[src/rtl/ifetch_queue.sv]
// ifetch_queue: sequential instruction fetch with redirect, stale-response drop and PC-tagged FIFO; define IFQ_BYPASS_EN for zero-latency response bypass
module ifetch_queue #(
    parameter int                DEPTH   = 4,
    parameter int                ADDR_W  = 64,
    parameter logic [ADDR_W-1:0] PC_INIT = '0
) (
    input  logic              clk,
    input  logic              rst,
    output logic              mem_req_valid,
    input  logic              mem_req_ready,
    output logic [ADDR_W-1:0] mem_req_addr,
    input  logic              mem_rsp_valid,
    input  logic [31:0]       mem_rsp_data,
    input  logic              redirect_valid,
    input  logic [ADDR_W-1:0] redirect_pc,
    output logic              inst_valid,
    input  logic              inst_ready,
    output logic [31:0]       inst,
    output logic [ADDR_W-1:0] inst_pc
);
    localparam int PW = $clog2(DEPTH);
    localparam int CW = $clog2(DEPTH + 1);

    logic [31:0]       fifo_inst [DEPTH];
    logic [ADDR_W-1:0] fifo_pc   [DEPTH];
    logic [PW-1:0]     rd_ptr, wr_ptr;
    logic [CW-1:0]     count, outst, drop, outst_after;
    logic [ADDR_W-1:0] fetch_pc, rsp_pc, tgt;
    logic              empty, credit, accept, rsp, keep, byp, byp_take, push, pop;

    // Request credit, response retirement, bypass and FIFO head selection
    always_comb begin
        empty         = count == '0;
        tgt           = redirect_pc & ~ADDR_W'(3);
        credit        = int'(count) + int'(outst) < DEPTH;
        mem_req_valid = !rst && !redirect_valid && credit;
        mem_req_addr  = fetch_pc;
        accept        = mem_req_valid && mem_req_ready;
        rsp           = mem_rsp_valid && outst != '0;
        keep          = rsp && drop == '0;
`ifdef IFQ_BYPASS_EN
        byp           = keep && empty && !redirect_valid;
`else
        byp           = 1'b0;
`endif
        inst_valid    = !rst && (!empty || byp);
        inst          = rst ? '0 : !empty ? fifo_inst[rd_ptr] : byp ? mem_rsp_data : '0;
        inst_pc       = rst ? '0 : !empty ? fifo_pc[rd_ptr] : byp ? rsp_pc : '0;
        byp_take      = byp && inst_ready;
        pop           = !empty && inst_ready && !redirect_valid;
        push          = keep && !redirect_valid && !byp_take;
        outst_after   = outst - CW'(rsp);
    end

    // PCs, pointers and in-flight tracking; a redirect flushes the FIFO and marks every older in-flight word for dropping
    always_ff @(posedge clk) begin
        if (rst) begin
            fetch_pc <= PC_INIT;
            rsp_pc   <= PC_INIT;
            rd_ptr   <= '0;
            wr_ptr   <= '0;
            count    <= '0;
            outst    <= '0;
            drop     <= '0;
        end else begin
            fetch_pc <= redirect_valid ? tgt : accept ? fetch_pc + ADDR_W'(4) : fetch_pc;
            rsp_pc   <= redirect_valid ? tgt : keep ? rsp_pc + ADDR_W'(4) : rsp_pc;
            rd_ptr   <= redirect_valid ? '0 : rd_ptr + PW'(pop);
            wr_ptr   <= redirect_valid ? '0 : wr_ptr + PW'(push);
            count    <= redirect_valid ? '0 : count + CW'(push) - CW'(pop);
            outst    <= outst_after + CW'(accept);
            drop     <= redirect_valid ? outst_after : drop - CW'(rsp && drop != '0);
        end
    end

    // Entry storage is only read when occupied, so it carries no reset
    always_ff @(posedge clk) begin
        if (push) begin
            fifo_inst[wr_ptr] <= mem_rsp_data;
            fifo_pc[wr_ptr]   <= rsp_pc;
        end
    end

    // A response with nothing in flight is a memory protocol error
    always_ff @(posedge clk) begin
        if (!rst && mem_rsp_valid)
            assert (outst != '0);
    end
endmodule
[config.mk]
export PLATFORM = ihp-sg13g2
export DESIGN_NAME = ifetch_queue
export DESIGN_NICKNAME = d
export VERILOG_FILES = /design/src/rtl/ifetch_queue.sv
export SDC_FILE = /design/constraint.sdc
export NUM_CORES = 1
export LEC_CHECK = 0
export CELL_PAD_IN_SITES_DETAIL_PLACEMENT = 0
export CELL_PAD_IN_SITES_GLOBAL_PLACEMENT = 1
export CORE_MARGIN = 25
export CORE_UTILIZATION = 40
export DETAILED_ROUTE_END_ITERATION = 12
export DONT_BUFFER_PORTS = 1
export HOLD_SLACK_MARGIN = 0.06
export PLACE_DENSITY = 0.67
export SYNTH_ARGS = -nofsm -noshare
export SYNTH_HDL_FRONTEND = slang
export SYNTH_SLANG_ARGS = --single-unit
[constraint.sdc]
create_clock -name clk -period 2.15 [get_ports clk]
set_input_delay 0.215 -clock clk [delete_from_list [all_inputs] [get_ports clk]]
set_output_delay 0.215 -clock clk [all_outputs]
set_load 0.005 [all_outputs]
==> report_table.html <==
<table>
<tr><th>Metric</th><th>Value</th></tr>
<tr><th colspan="2">Placement</th></tr>
<tr><td>Weighted congestion reported at the end of routability-driven placement</td><td>0.524</td></tr>
<tr><td>Port-buffer cells</td><td>0</td></tr>
<tr><td>Area after DPL</td><td>about 50,000 sq um</td></tr>
<tr><td>Placed wire-length estimate after detailed placement</td><td>75.9 mm</td></tr>
<tr><td>Post-Place Cells</td><td>2,636</td></tr>
<tr><th colspan="2">Yosys</th></tr>
<tr><td>Yosys top cell by area</td><td>dfrbpq_1</td></tr>
<tr><td>Count of mapped cells out of synthesis</td><td>2,181</td></tr>
<tr><td>Synth top area cells</td><td>dfrbpq_1 (53%), mux2_1 (15%), mux4_1 (7.5%)</td></tr>
<tr><td>Count of cell types in the netlist</td><td>39</td></tr>
<tr><td>Warnings from Yosys</td><td>1</td></tr>
<tr><td>Netlist area before placement</td><td>47,800 sq um</td></tr>
<tr><td>Flip-flop cell with the highest count after synthesis</td><td>dfrbpq_1</td></tr>
<tr><td>Post-Synthesis Mean Instance Area</td><td>21.9 sq um</td></tr>
<tr><td>Sequential area share after synthesis</td><td>52.6%</td></tr>
<tr><td>Cell with the most instances after synthesis</td><td>dfrbpq_1</td></tr>
<tr><td>Commonest cells post-synth</td><td>dfrbpq_1 (513), mux2_1 (394), and2_1 (118), buf_1 (116)</td></tr>
<tr><td>Area share of the largest cell type after synthesis</td><td>52.6%</td></tr>
<tr><td>Post-synthesis sequential element count</td><td>~510</td></tr>
<tr><th colspan="2">Drt</th></tr>
<tr><td>Metal4 WL post-DR</td><td>1.35 mm</td></tr>
<tr><td>First-iteration detailed-routing DRC count</td><td>842</td></tr>
<tr><td>Pre-Repair DR Iteration Count</td><td>4</td></tr>
<tr><td># DRC</td><td>0</td></tr>
<tr><td>Via Count</td><td>between 15,000 and 20,000</td></tr>
<tr><td>Metal2 Routed Length</td><td>roughly 51 mm</td></tr>
<tr><td>Routed length on Metal3</td><td>between 40 and 50 mm</td></tr>
<tr><td>Vias per inst</td><td>6.04</td></tr>
<tr><td>Post-detailed-route count of antenna-violating nets</td><td>0</td></tr>
<tr><td>Post-Route WL</td><td>102 mm</td></tr>
<tr><td>Detailed-route wire length per cell</td><td>35.7 microns</td></tr>
<tr><td>DR top layer</td><td>Metal5</td></tr>
<tr><th colspan="2">GRT</th></tr>
<tr><td>Wire length of the first global-routing pass</td><td>149 mm</td></tr>
<tr><td>Total grt overflow</td><td>0</td></tr>
<tr><td>Via count of the first global-routing pass</td><td>18,700</td></tr>
<tr><td>Pin count of the biggest net entering global routing</td><td>81</td></tr>
<tr><td>Total GRT Usage</td><td>8.38%</td></tr>
<tr><td>Initial antenna violation count</td><td>0</td></tr>
<tr><th colspan="2">Finish</th></tr>
<tr><td>Sequential cell area</td><td>~25,000 sq um</td></tr>
<tr><td>Total area of multi-input combinational cells</td><td>19,400 sq um</td></tr>
<tr><td>Fraction of layout instances using a drive strength above 1</td><td>approximately 6.5%</td></tr>
<tr><td>Antenna fix cells</td><td>0</td></tr>
<tr><td>Number of cells in the finished layout apart from fillers</td><td>2,870</td></tr>
<tr><td>Area growth from synthesis to layout</td><td>18.8%</td></tr>
<tr><td>Post-layout net count</td><td>roughly 3,000</td></tr>
<tr><td>Final instance area</td><td>56,800 sq um</td></tr>
<tr><td>Filler Cells Inserted</td><td>roughly 6,600</td></tr>
<tr><th colspan="2">Floorplanning</th></tr>
<tr><td>Overall die height</td><td>roughly 400 microns</td></tr>
<tr><td>Die width</td><td>between 300 and 400 microns</td></tr>
<tr><td>Core outline area</td><td>around 120,000 sq um</td></tr>
<tr><td>Standard-cell row count</td><td>91</td></tr>
<tr><td>Initial core utilization</td><td>40.3%</td></tr>
<tr><td>Total die area</td><td>between 150,000 and 200,000 sq um</td></tr>
<tr><td>Tap cells</td><td>0</td></tr>
<tr><td>Number of placed I/O pins</td><td>264</td></tr>
<tr><th colspan="2">Timing</th></tr>
<tr><td>Worst slack on hold paths</td><td>0.0511 ns</td></tr>
<tr><td>Clock skew</td><td>0.00919 ns</td></tr>
<tr><td>Worst Tran Pin Value</td><td>0.379 ns</td></tr>
<tr><td>Total negative setup slack</td><td>0 ns</td></tr>
<tr><td>Post-route clock period utilization</td><td>just over 90%</td></tr>
<tr><td>Achievable clock frequency</td><td>503 MHz</td></tr>
<tr><td>RSZ-0062 raised after global routing</td><td>no</td></tr>
<tr><td>Worst relative slew slack</td><td>84.9%</td></tr>
<tr><td>Hold Fails Final Rpt</td><td>0</td></tr>
<tr><td>Clock period minus worst slack</td><td>around 2.0 ns</td></tr>
<tr><td>Count of final setup violators</td><td>0</td></tr>
<tr><td>Pins over their fanout limit</td><td>1</td></tr>
<tr><td>Final number of max-transition violations</td><td>0</td></tr>
<tr><th colspan="2">Setup path</th></tr>
<tr><td>Endpoint type of the worst setup path</td><td>flip-flop</td></tr>
<tr><td>Crit path DAT</td><td>about 2.2 ns</td></tr>
<tr><td>Critical path data required time</td><td>roughly 2.4 ns</td></tr>
<tr><td>Top fanout value on the critical path</td><td>8</td></tr>
<tr><td>Type of element launching the critical path</td><td>flip-flop</td></tr>
<tr><td>Category of the critical setup timing path</td><td>flip-flop to flip-flop</td></tr>
<tr><th colspan="2">Clock tree</th></tr>
<tr><td>Root cell of the clock tree</td><td>buf_16</td></tr>
<tr><td>Clock tree from TritonCTS</td><td>done</td></tr>
<tr><td>Maximum buffer depth of the clock tree</td><td>3</td></tr>
<tr><td>H-tree lvl count</td><td>4</td></tr>
<tr><td>Hold bufs inserted after CTS</td><td>117</td></tr>
<tr><td>Post-cts gate resize count</td><td>0</td></tr>
<tr><td>Setup fix buffers added after clock tree synthesis</td><td>0</td></tr>
<tr><td>CTS clock-pin slew for the worst setup and hold paths</td><td>0.02 ns</td></tr>
<tr><td>Clock sink count</td><td>between 500 and 600</td></tr>
<tr><td>Number of buffers created by CTS</td><td>82</td></tr>
<tr><td>Skew-Pair Late Insertion Delay</td><td>0.34 ns</td></tr>
<tr><th colspan="2">Run status</th></tr>
<tr><td>Status</td><td>complete, but fails checks</td></tr>
<tr><td>Failing checks</td><td>fanout limit</td></tr>
<tr><th colspan="2">Power</th></tr>
<tr><td>Overall power</td><td>24.8 mW</td></tr>
<tr><td>P_leak</td><td>4240 nW</td></tr>
<tr><td>Peak supply drop</td><td>~5.3 mV</td></tr>
<tr><td>Pwr dens</td><td>437 nW/um^2</td></tr>
<tr><th colspan="2">Flow run</th></tr>
<tr><td>Number of violations of the max-capacitance limit</td><td>0</td></tr>
<tr><th colspan="2">Worst hold path</th></tr>
<tr><td>Path category of the worst min-delay check</td><td>primary input to flip-flop</td></tr>
</table>
-- final cells by class --
type / count / share of cell area, %
flip-flops and latches: 513 / 44.3
multi-input cells: 1356 / 34.2
clock inverters: 1 / 0.00959
repair buffers: 354 / 6.81
clock buffers: 98 / 7.83
tie cells: 517 / 6.61
inverters: 31 / 0.300
-- path summary, 6_finish.rpt --
check                                start                           end  slack [ns]  depth (start not counted)
setup / recovery       outst[1]$_SDFF_PP0_  mem_req_addr[2]$_SDFFE_PP0P_        0.16                         10
hold / removal              redirect_valid       rsp_pc[29]$_SDFFE_PP0P_        0.05                          2
setup reg to reg       outst[1]$_SDFF_PP0_  mem_req_addr[2]$_SDFFE_PP0P_        0.16                         10
hold reg to reg   fifo_pc[3][29]$_DFFE_PP_      fifo_pc[3][29]$_DFFE_PP_        0.29                          2
-- critical path, stage by stage (launching register included) --
cell           delay, ns
dfrbpq_1            0.18
buf_1               0.15
nand3_1             0.11
nand4_1             0.08
buf_1               0.14
inv_2               0.11
a21oi_1             0.25
buf_1               0.25
a221oi_1            0.12
dlygate4sd3_1       0.42
nor2_1              0.05
-- layout by cell type, fill, tap and decap left out, types with 5 or more instances in the layout --
| cell type | netlist | final |
|---|---|---|
| nor3_1 | 46 | 46 |
| a21oi_1 | 94 | 94 |
| nor2_1 | 79 | 79 |
| a22oi_1 | 33 | 33 |
| buf_16 | 2 | 98 |
| nand3_1 | 48 | 48 |
| xnor2_1 | 22 | 22 |
| dlygate4sd3_1 | 0 | 117 |
| inv_1 | 30 | 31 |
| or2_1 | 9 | 9 |
| nand2b_1 | 13 | 13 |
| xor2_1 | 33 | 33 |
| tiehi | 1 | 513 |
| a221oi_1 | 14 | 14 |
| a21o_1 | 16 | 16 |
| dfrbpq_1 | 513 | 513 |
| mux2_1 | 394 | 394 |
| nor3_2 | 19 | 19 |
| buf_4 | 61 | 12 |
| nor2b_1 | 23 | 23 |
| nor4_1 | 26 | 26 |
| and3_1 | 28 | 28 |
| a21oi_2 | 6 | 6 |
| and4_1 | 19 | 19 |
| nor4_2 | 6 | 6 |
| and2_1 | 118 | 118 |
| o21ai_1 | 70 | 70 |
| buf_8 | 24 | 5 |
| mux4_1 | 94 | 94 |
| nand4_1 | 45 | 45 |
| buf_2 | 76 | 38 |
| buf_1 | 116 | 182 |
| nand2_1 | 91 | 91 |
-- power breakdown --
part | switching, mW | internal (mW)
logic | 0.554 | 0.688
clock network | 3.11 | 6.61
registers | 0.272 | 13.6
-- cells by family after synthesis --
group,share of synthesized area [%]
and+or+nand+nor,11.6
DFF,52.6
muxes,22.4
buffers and inverters,6.79
AOI/OAI and AO/OA,4.89
xor gates and xnor gates,1.67
other,0.0304
-- registers in the layout, summed over array words and instances (netlist names) --
register / cells
mem_req_addr: 62
rd_ptr: 2
fifo_pc: 248
count: 3
fifo_inst: 128
outst: 3
rsp_pc: 62
drop: 3
wr_ptr: 2
-- per-stage QoR --
step                      setup slack [ns]  util [%]
after global routing                0.0551      47.8
after floorplan                      0.666         -
final                                0.163      47.8
after CTS                           0.0900      47.7
after global placement               0.272      42.4
after detailed placement             0.247      42.4
-- metal layers --
layer	track usage [%]	up-vias
Metal1	-	9104
Metal2	19.3	8004
Metal3	14.6	227
Metal4	0	2
Metal5	0	-
Power figures use the tool's default switching activity.
